`src/rtl/plic_pkg.sv`:
```
// Shared constants for the PLIC target-side blocks: default sizes, ID width helper,
// claim FSM encoding and the reserved "no interrupt" ID.
package plic_pkg;

    localparam int NUM_SRC_DEFAULT = 8;
    localparam int PRIO_W_DEFAULT  = 3;
    localparam int ID_NONE         = 0;

    localparam logic [0:0] ST_IDLE = 1'b0;
    localparam logic [0:0] ST_RESP = 1'b1;

    // IDs run 0..num_src, with 0 reserved for "none".
    function automatic int id_width(input int num_src);
        return $clog2(num_src + 1);
    endfunction

endpackage

```
`src/rtl/plic_max_prio.sv`:
```
// Combinational max-priority finder over an eligible mask.
// When several sources share the top priority, the lowest ID wins.
module plic_max_prio
    import plic_pkg::*;
#(
    parameter int NUM_SRC = NUM_SRC_DEFAULT,
    parameter int PRIO_W  = PRIO_W_DEFAULT,
    parameter int ID_W    = id_width(NUM_SRC_DEFAULT)
) (
    input  logic [NUM_SRC-1:0]        eligible,
    input  logic [NUM_SRC*PRIO_W-1:0] prio,
    output logic [ID_W-1:0]           best_id,
    output logic [PRIO_W-1:0]         best_prio
);

    // Ascending scan with a strict compare keeps the first (lowest) ID on ties.
    // Eligible sources always have prio >= 1, so starting from 0 is safe.
    always_comb begin
        best_id   = '0;
        best_prio = '0;
        for (int i = 0; i < NUM_SRC; i++) begin
            if (eligible[i] && (prio[i*PRIO_W +: PRIO_W] > best_prio)) begin
                best_id   = ID_W'(i + 1);
                best_prio = prio[i*PRIO_W +: PRIO_W];
            end
        end
    end

endmodule

```
`src/rtl/plic_target_claim.sv`:
```
// Hart-facing PLIC context: selects the winning source, drives eip, and
// serves claim reads and complete writes against an in-service mask.
module plic_target_claim
    import plic_pkg::*;
#(
    parameter int NUM_SRC = NUM_SRC_DEFAULT,
    parameter int PRIO_W  = PRIO_W_DEFAULT,
    parameter int ID_W    = id_width(NUM_SRC)
) (
    input  logic                      clk,
    input  logic                      rst_n,
    input  logic [NUM_SRC-1:0]        ip,
    input  logic [NUM_SRC-1:0]        ie,
    input  logic [NUM_SRC*PRIO_W-1:0] prio,
    input  logic [PRIO_W-1:0]         threshold,
    input  logic                      claim_req,
    output logic                      claim_valid,
    output logic [ID_W-1:0]           claim_id,
    output logic [NUM_SRC-1:0]        claim,
    input  logic                      complete_req,
    input  logic [ID_W-1:0]           complete_id,
    output logic [NUM_SRC-1:0]        gw_complete,
    output logic                      eip
);

    // Strobe semantics: claim_req and complete_req are single-cycle strobes with no
    // backpressure. A claim accepted in IDLE is answered by exactly one claim_valid
    // cycle (RESP); a claim_req arriving during RESP is dropped.

    logic [0:0]         state;
    logic [ID_W-1:0]    resp_id;
    logic [ID_W-1:0]    best_id_c;
    logic [ID_W-1:0]    best_id_q;
    logic [PRIO_W-1:0]  best_prio_c;
    logic [PRIO_W-1:0]  best_prio_q;
    logic [NUM_SRC-1:0] in_service;
    logic [NUM_SRC-1:0] in_service_next;
    logic [NUM_SRC-1:0] eligible;
    logic [NUM_SRC-1:0] complete_hit;
    logic [NUM_SRC-1:0] claim_set;
    logic               claim_take;
    logic               complete_ok;

    always_comb begin
        eligible = '0;
        for (int i = 0; i < NUM_SRC; i++) begin
            eligible[i] = ip[i] && ie[i] && !in_service[i]
                          && (prio[i*PRIO_W +: PRIO_W] > threshold);
        end
    end

    plic_max_prio #(
        .NUM_SRC (NUM_SRC),
        .PRIO_W  (PRIO_W),
        .ID_W    (ID_W)
    ) u_max_prio (
        .eligible  (eligible),
        .prio      (prio),
        .best_id   (best_id_c),
        .best_prio (best_prio_c)
    );

    assign claim_take  = claim_req && (state == ST_IDLE);
    assign complete_ok = complete_req && (complete_id != ID_W'(ID_NONE))
                         && (complete_id <= ID_W'(NUM_SRC));

    // Completion clears before the claim sets, so both may land in one cycle.
    always_comb begin
        complete_hit = '0;
        claim_set    = '0;
        claim        = '0;
        for (int i = 0; i < NUM_SRC; i++) begin
            complete_hit[i] = complete_ok && (complete_id == ID_W'(i + 1)) && in_service[i];
            claim_set[i]    = claim_take && (best_id_q == ID_W'(i + 1));
            claim[i]        = (state == ST_RESP) && (resp_id == ID_W'(i + 1));
        end
        in_service_next = (in_service & ~complete_hit) | claim_set;
    end

    always_ff @(posedge clk or negedge rst_n) begin
        if (!rst_n) begin
            state       <= ST_IDLE;
            resp_id     <= '0;
            best_id_q   <= '0;
            best_prio_q <= '0;
            in_service  <= '0;
            gw_complete <= '0;
        end else begin
            best_id_q   <= best_id_c;
            best_prio_q <= best_prio_c;
            in_service  <= in_service_next;
            gw_complete <= complete_hit;
            if (state == ST_IDLE) begin
                if (claim_req) begin
                    state   <= ST_RESP;
                    resp_id <= best_id_q;
                end
            end else begin
                state <= ST_IDLE;
            end
        end
    end

    assign claim_valid = (state == ST_RESP);
    assign claim_id    = resp_id;
    // A real winner always carries nonzero priority, so the terms agree.
    assign eip         = (best_id_q != ID_W'(ID_NONE)) && (best_prio_q != '0);

endmodule

```
`config.mk`:
```
export PLATFORM = ihp-sg13g2
export DESIGN_NAME = plic_target_claim
export DESIGN_NICKNAME = d
export VERILOG_FILES = /design/src/rtl/plic_pkg.sv /design/src/rtl/plic_max_prio.sv /design/src/rtl/plic_target_claim.sv
export SDC_FILE = /design/constraint.sdc
export NUM_CORES = 1
export LEC_CHECK = 0
export BUFFER_PORTS_ARGS = -buffer_cell sg13g2_buf_2
export CAP_MARGIN = 20
export CORE_MARGIN = 20
export CORE_UTILIZATION = 35
export CTS_CLUSTER_DIAMETER = 50
export DETAILED_ROUTE_END_ITERATION = 8
export RECOVER_POWER = 50
export SYNTH_ARGS = -nofsm -noshare
export SYNTH_HDL_FRONTEND = slang
export SYNTH_SLANG_ARGS = --single-unit
```
`constraint.sdc`:
```
create_clock -name clk -period 3.6 [get_ports clk]
set_input_delay 0.72 -clock clk [delete_from_list [all_inputs] [get_ports clk]]
set_output_delay 0.72 -clock clk [all_outputs]
set_load 0.005 [all_outputs]
```
==> results.cfg, run 1 <==
[sta]
finalSetupViolCount = 0
max_freq_mhz = 334.9
fin_ws_ns = 0.6142
drv_fanout = 0
tightest_slew_ns = 0.4230
final_max_slew_viol_count = 0
timing_hold_violations_final = 0
rsz0062_at_grt = false
fin_crit_ns = 2.986
relSlewSlack = 0.8313
final.setup.tns_ns = 0
timing.final.crit_share = 0.8294
fin_worst_skew_ns = 0.008594

[worst_setup_path]
cpPeakStageDelay_ns = 0.34
startpoint_type = primary input
worstPathRequired_ns = 3.67
cp_max_fo = 8
cp.arrival_ns = 3.05
cp_slowest_cell = nor4_2
path_common_cell = a221oi_1
path_buf_inv = 3
path_cells = buf_2 -> buf_1 -> inv_8 -> a221oi_1 -> nor3_2 -> nor4_2 -> a21oi_2 -> nand3b_1 -> o21ai_1 -> o21ai_1 -> a221oi_1 -> a22oi_1 -> a221oi_1 -> nor2_2 -> a21oi_1
path_class = primary input to flip-flop
cp_top_family = compound AO/OA/AOI/OAI gates
crit_path_end_kind = flip-flop

[cts]
cts_tree = built
postCtsSetupBuffers = 0
postCtsHoldBufs = 0
cts_htree_levels = 2
cts_resized = 0
cts_max_path_buffers = 2
clock-sinks = 28
clk_transition_reported_paths_ns = 0.04
clockRootBuffer = buf_4
worstSkewPairLatency_ns = 0.20
numCtsBuffers = 5

[synth]
synthesis.nets = 449
avgSynthCellArea_um2 = 12.43
ys_seq_elements = 28
ys_seq_area_frac = 0.2774
synth-main-ff-cell = dfrbpq_1
yosysWarnings = 1
syn_area_um2 = 4946
synth_cell_types = 36
synth_cells = 398

[placed_design]
post-dp-hpwl_mm = 10.30
place_inst = 463
gp_congestion = 0.5599
dp_slack_ns = 0.4599
place.port_buffers = 72

[grt]
grt_max_degree = 9
grt_pass1_wl_mm = 19.11
grt_use_total = 0.06344
antenna_found_initial = 0
overflow = 0
first_global_vias = 3023

[floorplan]
die_h_um = 158.9
initial_core_util = 0.3679
io_pins = 73
die_w_um = 158.9
tap_cells = 0
core_area_um2 = 13440
die_area_um2 = 25240
rows = 30

[layout]
syn2layout_area_growth_pct = 12.03
fin_cells = 468
nets = 521
n_antenna_cell = 0
drive_above_1_share = 0.1816
final_util = 0.4121
nFillCells = 904

[run]
maxCapViolCount = 0

[drt]
wl_mm = 12.23
first_iter_violations = 238
wire_per_inst_um = 26.13
drcViolationCount = 0
vias = 3135
via_per_inst = 6.699
dr.pass1.iters = 4
postRouteAntennaNets = 0

[pwr]
irDropWorstVdd_uv = 4907
power_density_nw_per_um2 = 175.8
p_total_mw = 0.9740
p_leak_nw = 506.8

[run_status]
status = finished, final reports clean

[worst_hold_path]
hp-class = flip-flop to flip-flop
[cell type report]
type,count,area (um2),share of cell area
inverters,37,215.9,0.03897
multi-input cells,320,3192,0.5760
clock buffers,5,72.58,0.01310
flip-flops and latches,28,1372,0.2475
repair buffers,78,689.5,0.1244
[worst paths after layout]
kind	from	end	slack [ns]	depth (start not counted)
min in group asynchronous	rst_n	in_service[5]$_DFF_PN0_	0.82	1
hold / removal	in_service[1]$_DFF_PN0_	gw_complete[1]$_DFF_PN0_	0.30	2
setup reg to reg	in_service[0]$_DFF_PN0_	best_id_q[1]$_DFF_PN0_	1.22	13
hold reg to reg	in_service[1]$_DFF_PN0_	gw_complete[1]$_DFF_PN0_	0.30	2
max in group asynchronous	rst_n	in_service[1]$_DFF_PN0_	2.49	2
setup / recovery	threshold[1]	best_id_q[1]$_DFF_PN0_	0.61	15
[synthesized netlist by cell type (2+ instances only)]
library cell / count / area (um2)
nand4_1: 6 / 65.32
a21oi_1: 27 / 244.9
inv_1: 35 / 190.5
buf_1: 7 / 50.80
a221oi_1: 13 / 188.7
nand2b_1: 21 / 190.5
mux2_1: 6 / 108.9
a21o_1: 17 / 215.9
nor3_2: 2 / 32.66
or2_1: 10 / 90.72
nor3_1: 22 / 199.6
a22oi_1: 12 / 130.2
nand3b_1: 12 / 152.4
buf_2: 2 / 18.14
nor4_1: 5 / 54.43
and2_1: 12 / 108.9
nand3_1: 20 / 181.4
and3_1: 9 / 114.3
nor2_1: 30 / 217.7
or3_1: 5 / 63.50
nor2b_1: 12 / 108.9
a21oi_2: 3 / 43.55
dfrbpq_1: 28 / 1372
and4_1: 2 / 29.03
nand2_1: 29 / 210.5
o21ai_1: 40 / 362.9
buf_4: 2 / 29.03
[per-layer routing]
| layer | global-route usage | share of wire | wire [um] | up-vias |
|---|---|---|---|---|
| Metal1 | - | - | - | 1578 |
| Metal2 | 0.1593 | 0.50 | 6164 | 1439 |
| Metal3 | 0.1011 | 0.45 | 5518 | 115 |
| Metal4 | 0.0001786 | 0.044 | 534 | 3 |
| Metal5 | 0 | 0.0011 | 13 | - |
[placed cells by master, fill, tap and decap left out, types with 2 or more instances in the layout]
cell / netlist / layout
and3_1: 9 / 9
dfrbpq_1: 28 / 28
a221oi_1: 13 / 13
mux2_1: 6 / 6
nor2b_1: 12 / 12
inv_1: 35 / 35
a21oi_1: 27 / 27
and4_1: 2 / 2
a21o_1: 17 / 17
nor3_1: 22 / 22
nand2_1: 29 / 29
nand2b_1: 21 / 21
nor2_1: 30 / 30
nor4_1: 5 / 5
a21oi_2: 3 / 3
nand4_1: 6 / 6
or3_1: 5 / 5
nand3_1: 20 / 20
or2_1: 10 / 10
buf_1: 7 / 10
buf_2: 2 / 68
nand3b_1: 12 / 12
o21ai_1: 40 / 40
buf_4: 2 / 5
nor3_2: 2 / 2
and2_1: 12 / 12
a22oi_1: 12 / 12
[flip-flops by register name, summed over array words and instances, names as in the netlist]
name         flops
best_prio_q      3
claim_valid      1
gw_complete      8
claim_id         4
in_service       8
best_id_q        4
[power by group]
group          internal (mW)  switching [mW]  total (mW)
clock network         0.0513          0.0575       0.109
logic                  0.131           0.167       0.299
registers              0.523          0.0432       0.566
[worst register-to-register path, delay by kind of cell (launching register included)]
kind,cells,stage delay (ns)
AND/OR/NAND/NOR,5,0.84
flip-flops,1,0.20
AO/OA/AOI/OAI,8,1.22
[stage by stage]
step | cell area [um2] | hold slack [ns]
after detailed placement | 5476 | 0.2911
final | 5541 | 0.2981
after global placement | 5476 | 0.2840
after CTS | 5548 | 0.3023
after global routing | 5541 | 0.3344
after floorplan | 4946 | 0.2602
[kinds of logic (layout without fill, tap and decap cells)]
group | Yosys count | after routing | synth area share
compound gates | 112 | 112 | 0.2398
buf+inv | 50 | 120 | 0.07741
mux | 6 | 6 | 0.02201
simple gates | 202 | 202 | 0.3834
flops | 28 | 28 | 0.2774
(Power assumes the default switching activity.)
==> inputs of run 2 (changes only) <==
Clock period 3.6 ns to 2.7 ns, I/O delays scaled along.
==> run 2 against run 1 <==
Non-clock buffer count is 13 higher. Worst setup slack got worse by 0.48 ns. Cell area grew 1.5%. Flip-flop and latch count stayed put. Largest cell class unchanged. Largest power group unchanged. Highest routed layer is now Metal4.
==> results.cfg, run 2 (same netlist as run 1, synthesis figures left out) <==
[worst_setup_path]
path_class = primary input to flip-flop
crit_path_end_kind = flip-flop
cp.arrival_ns = 2.64
worstPathRequired_ns = 2.78
startpoint_type = primary input
cp_max_fo = 8

[floorplan]
tap_cells = 0
die_area_um2 = 25240
die_w_um = 158.9
initial_core_util = 0.3679
die_h_um = 158.9
rows = 30
io_pins = 73
core_area_um2 = 13440

[sta]
final.setup.tns_ns = 0
fin_worst_skew_ns = 0.007933
final_max_slew_viol_count = 0
relSlewSlack = 0.8579
tightest_slew_ns = 0.3564
finalSetupViolCount = 0
max_freq_mhz = 390.3
timing.final.crit_share = 0.9488
fin_ws_ns = 0.1382
fin_crit_ns = 2.562
rsz0062_at_grt = false
timing_hold_violations_final = 0
drv_fanout = 0

[cts]
postCtsSetupBuffers = 0
clock-sinks = 28
cts_tree = built
postCtsHoldBufs = 0
cts_resized = 0
cts_htree_levels = 2
clk_transition_reported_paths_ns = 0.05
worstSkewPairLatency_ns = 0.20
clockRootBuffer = buf_4
cts_max_path_buffers = 2
numCtsBuffers = 5

[pwr]
p_leak_nw = 503.9
irDropWorstVdd_uv = 6239
power_density_nw_per_um2 = 232.0
p_total_mw = 1.306

[placed_design]
post-dp-hpwl_mm = 10.27
dp_slack_ns = -0.01577
gp_congestion = 0.5565
place_inst = 476
place.port_buffers = 72

[drt]
via_per_inst = 6.570
top_layer_used = Metal4
wl_metal3_mm = 5.368
dr.pass1.iters = 4
wirelength_metal2_mm = 6.052
first_iter_violations = 185
wl_mm = 12.02
drcViolationCount = 0
wl_metal4_um = 603
wire_per_inst_um = 25.00
vias = 3160
postRouteAntennaNets = 0

[run]
maxCapViolCount = 0

[grt]
grt_max_degree = 9
antenna_found_initial = 0
grt_pass1_wl_mm = 18.68
first_global_vias = 3057
grt_use_total = 0.06224
overflow = 0

[layout]
nets = 534
reg.largest.list = gw_complete x8, in_service x8
final_cell_mix = buf_2, o21ai_1, inv_1, nor2_1, nand2_1
n_antenna_cell = 0
layout_commonest_cell = buf_2
fin_cells = 481
nFillCells = 901
drive_above_1_share = 0.1663
syn2layout_area_growth_pct = 13.76

[worst_hold_path]
hp-class = flip-flop to flip-flop

[run_status]
status = finished, final reports clean
-- run 2: area by class of cell --
class / count / area, um2 / share of cell area
sequential: 28 / 1372 / 0.2438
timing repair buffer: 91 / 774.7 / 0.1377
inverter: 37 / 215.9 / 0.03837
clock buffer: 5 / 72.58 / 0.01290
multi-input combinational: 320 / 3192 / 0.5672
-- run 2: path summary, 6_finish.rpt --
check	startpoint	to	slack, ns	cells past startpoint
hold reg to reg	in_service[7]$_DFF_PN0_	gw_complete[7]$_DFF_PN0_	0.31	2
setup reg to reg	in_service[0]$_DFF_PN0_	best_id_q[0]$_DFF_PN0_	0.44	13
min in group asynchronous	rst_n	gw_complete[1]$_DFF_PN0_	0.63	1
setup / recovery	threshold[0]	best_id_q[0]$_DFF_PN0_	0.14	14
max in group asynchronous	rst_n	best_prio_q[2]$_DFF_PN0_	1.54	3
hold / removal	in_service[7]$_DFF_PN0_	gw_complete[7]$_DFF_PN0_	0.31	2
-- run 2: per-layer routing --
layer | vias up | GRT usage
Metal1 | 1613 | -
Metal2 | 1438 | 0.1579
Metal3 | 109 | 0.09733
Metal4 | 0 | 0.001072
Metal5 | - | 0
-- run 2: power by group --
group | switching [mW] | internal, mW
Clock | 0.0801 | 0.0684
Sequential | 0.0601 | 0.697
Combinational | 0.219 | 0.180
Total | 0.360 | 0.945
-- run 2: per-stage QoR --
step	utilization	instance area, um2	hold slack [ns]
5_1_grt	0.4185	5626	0.3245
6_report	0.4185	5626	0.3064
3_3_place_gp	0.4144	5572	0.2860
3_5_place_dp	0.4144	5572	0.2990
4_1_cts	0.4198	5645	0.3100
2_1_floorplan	-	4946	0.2602
-- run 2: worst max-delay path, cell delays in order --
cell	delay [ns]
buf_2	0.12
nand2b_1	0.14
and3_1	0.19
nor3_1	0.29
nand2_1	0.22
a22oi_1	0.20
o21ai_1	0.09
and3_1	0.09
nor3_2	0.20
o21ai_1	0.11
a221oi_1	0.19
or2_1	0.13
or2_1	0.09
a21oi_2	0.05
==> inputs of run 3 (changes only) <==
Settings changed: ABC_AREA set to 1.
==> run 3 against run 2 <==
The flow now finishes with violations (setup timing). Non-clock buffer count up 136. Global-route usage up 1.1 points. Sequential power down 3.3%. Clock-buffer cell count unchanged. Register-to-register slack worse by 0.98 ns. Area after synthesis down 19%. Largest power group unchanged. Utilization up 15 points. Critical path type unchanged. Sequential share of layout area down 2.1 points. Combinational power up 21%. Cell count up 17%. Cell area up 9.5%. Maximum frequency down 27%.
==> results.cfg, run 3 <==
[sta]
final_max_slew_viol_count = 0
timing_hold_violations_final = 0
timing.final.crit_share = 1.294
whs_ns = 0.3001
fin_crit_ns = 3.493
drv_fanout = 0
tightest_slew_ns = 0.2569
finalSetupViolCount = 6
fin_ws_ns = -0.7930
max_freq_mhz = 286.3
rsz0062_at_grt = true
fin_worst_skew_ns = 0.004791
relSlewSlack = 0.8975

[run_status]
status = finished with violations
violations = setup timing

[grt]
overflow = 0
grt_pass1_wl_mm = 18.46
grt_use_total = 0.07298
antenna_found_initial = 0
first_global_vias = 3045
grt_max_degree = 9

[pwr]
p_total_mw = 1.357
irDropWorstVdd_uv = 4346
power_density_nw_per_um2 = 220.2
p_leak_nw = 337.7

[layout]
drive_above_1_share = 0.2713
reg.largest.list = gw_complete x8, in_service x8
n_antenna_cell = 0
fin_cells = 564
layout_commonest_cell = buf_1
syn2layout_area_growth_pct = 53.07
final_util = 0.5639
nets = 617
final_cell_mix = buf_1, buf_2, nand2_1, nand2_2, nand3_1
stdcell_area_um2 = 6160

[floorplan]
die_w_um = 147.2
tap_cells = 0
io_pins = 73
die_h_um = 147.2
initial_core_util = 0.3684
rows = 27
core_area_um2 = 10920
die_area_um2 = 21680

[placed_design]
place_inst = 465
gp_congestion = 0.5173
place_area_um2 = 5137
place.port_buffers = 72
post-dp-hpwl_mm = 8.319

[drt]
dr.pass1.iters = 4
wl_mm = 12.03
wire_per_inst_um = 21.34
drcViolationCount = 0
postRouteAntennaNets = 0
first_iter_violations = 199
vias = 3074
via_per_inst = 5.450

[worst_setup_path]
path_common_cell = buf_1
path_class = primary input to flip-flop
cpPeakStageDelay_ns = 0.16
worstPathRequired_ns = 2.78
cp.arrival_ns = 3.57
crit_path_end_kind = flip-flop
startpoint_type = primary input
cp_slowest_cell = a21o_1
cp_max_fo = 4

[cts]
postCtsHoldBufs = 0
cts_htree_levels = 2
clockRootBuffer = buf_4
cts_tree = built
worstSkewPairLatency_ns = 0.19
clock-sinks = 28
cts_max_path_buffers = 2
numCtsBuffers = 5
clk_transition_reported_paths_ns = 0.05

[worst_hold_path]
hp-class = flip-flop to flip-flop

[synth]
synth_top_area_frac = 0.3409
ys_seq_area_frac = 0.3409
yosysWarnings = 1
synth_cells = 334
synth_area_leaders = dfrbpq_1, nand2_1, nand2_2, nand3_1, o21ai_1
synth-main-ff-cell = dfrbpq_1
yosysMostFrequentCell = nand2_1
syn_area_um2 = 4024
ys_seq_elements = 28
synthTopCellsByCount = nand2_1, nand3_1, inv_1
avgSynthCellArea_um2 = 12.05
synth_cell_types = 29
synthesis.nets = 385
yosysTopAreaCell = dfrbpq_1

[run]
maxCapViolCount = 0
==> run 3: final timing paths <==
| path | slack (ns) | cells after the start | start | endpoint |
|---|---|---|---|---|
| worst max-delay path | -0.79 | 43 | prio[0] | best_id_q[1]$_DFF_PN0_ |
| worst min register to register | 0.30 | 2 | in_service[2]$_DFF_PN0_ | in_service[2]$_DFF_PN0_ |
| min in group asynchronous | 0.66 | 1 | rst_n | in_service[3]$_DFF_PN0_ |
| worst max register to register | -0.54 | 39 | in_service[0]$_DFF_PN0_ | best_id_q[1]$_DFF_PN0_ |
| max in group asynchronous | 1.52 | 3 | rst_n | best_id_q[2]$_DFF_PN0_ |
| worst min-delay path | 0.30 | 2 | in_service[2]$_DFF_PN0_ | in_service[2]$_DFF_PN0_ |
==> run 3: kinds of logic (layout without fill, tap and decap cells) <==
| family | after synthesis | in the layout | share of synthesized area |
|---|---|---|---|
| simple gates | 212 | 212 | 0.4630 |
| compound gates | 49 | 49 | 0.1226 |
| buf+inv | 45 | 275 | 0.07349 |
| flops | 28 | 28 | 0.3409 |
==> run 3: worst max-delay path, delay by kind of cell <==
family / cells / cell delay [ns]
AO/OA/AOI/OAI: 1 / 0.16
buffers and inverters: 23 / 1.54
AND/OR/NAND/NOR: 19 / 1.30
==> run 3: cell type report <==
cell class | instances | area, um2
Inverter | 43 | 274.0
Multi-Input combinational cell | 261 | 2480
Clock buffer | 5 | 72.58
Sequential cell | 28 | 1372
Fill cell | 609 | 4765
Timing Repair Buffer | 227 | 1961
==> run 3: per-stage QoR <==
| stage | worst slack, ns | setup TNS [ns] |
|---|---|---|
| 5_1_grt | -0.9408 | -5.442 |
| 6_report | -0.7930 | -4.172 |
| 2_1_floorplan | -0.4132 | -2.363 |
| 3_5_place_dp | -0.7751 | -4.566 |
| 4_1_cts | -0.4715 | -2.759 |
| 3_3_place_gp | -0.6081 | -3.549 |
==> run 3: what timing repair did <==
item | CTS | global route
resized for setup | 17 | 23
pin swaps | 10 | 31
cloned | 0 | 0
endpoints found under the setup margin | 6 | 6
setup buffers | 94 | 9
==> run 3: where the power goes <==
part | total [mW] | switching [mW] | internal (mW)
Sequential | 0.732 | 0.0422 | 0.690
Combinational | 0.481 | 0.263 | 0.218
Clock | 0.144 | 0.0751 | 0.0683
==> run 3: layer usage <==
metal | track usage | vias up | routed length (um)
Metal1 | - | 1584 | -
Metal2 | 0.1907 | 1383 | 6261
Metal3 | 0.1059 | 107 | 4867
Metal4 | 0.006848 | 0 | 905
Metal5 | 0 | - | 0
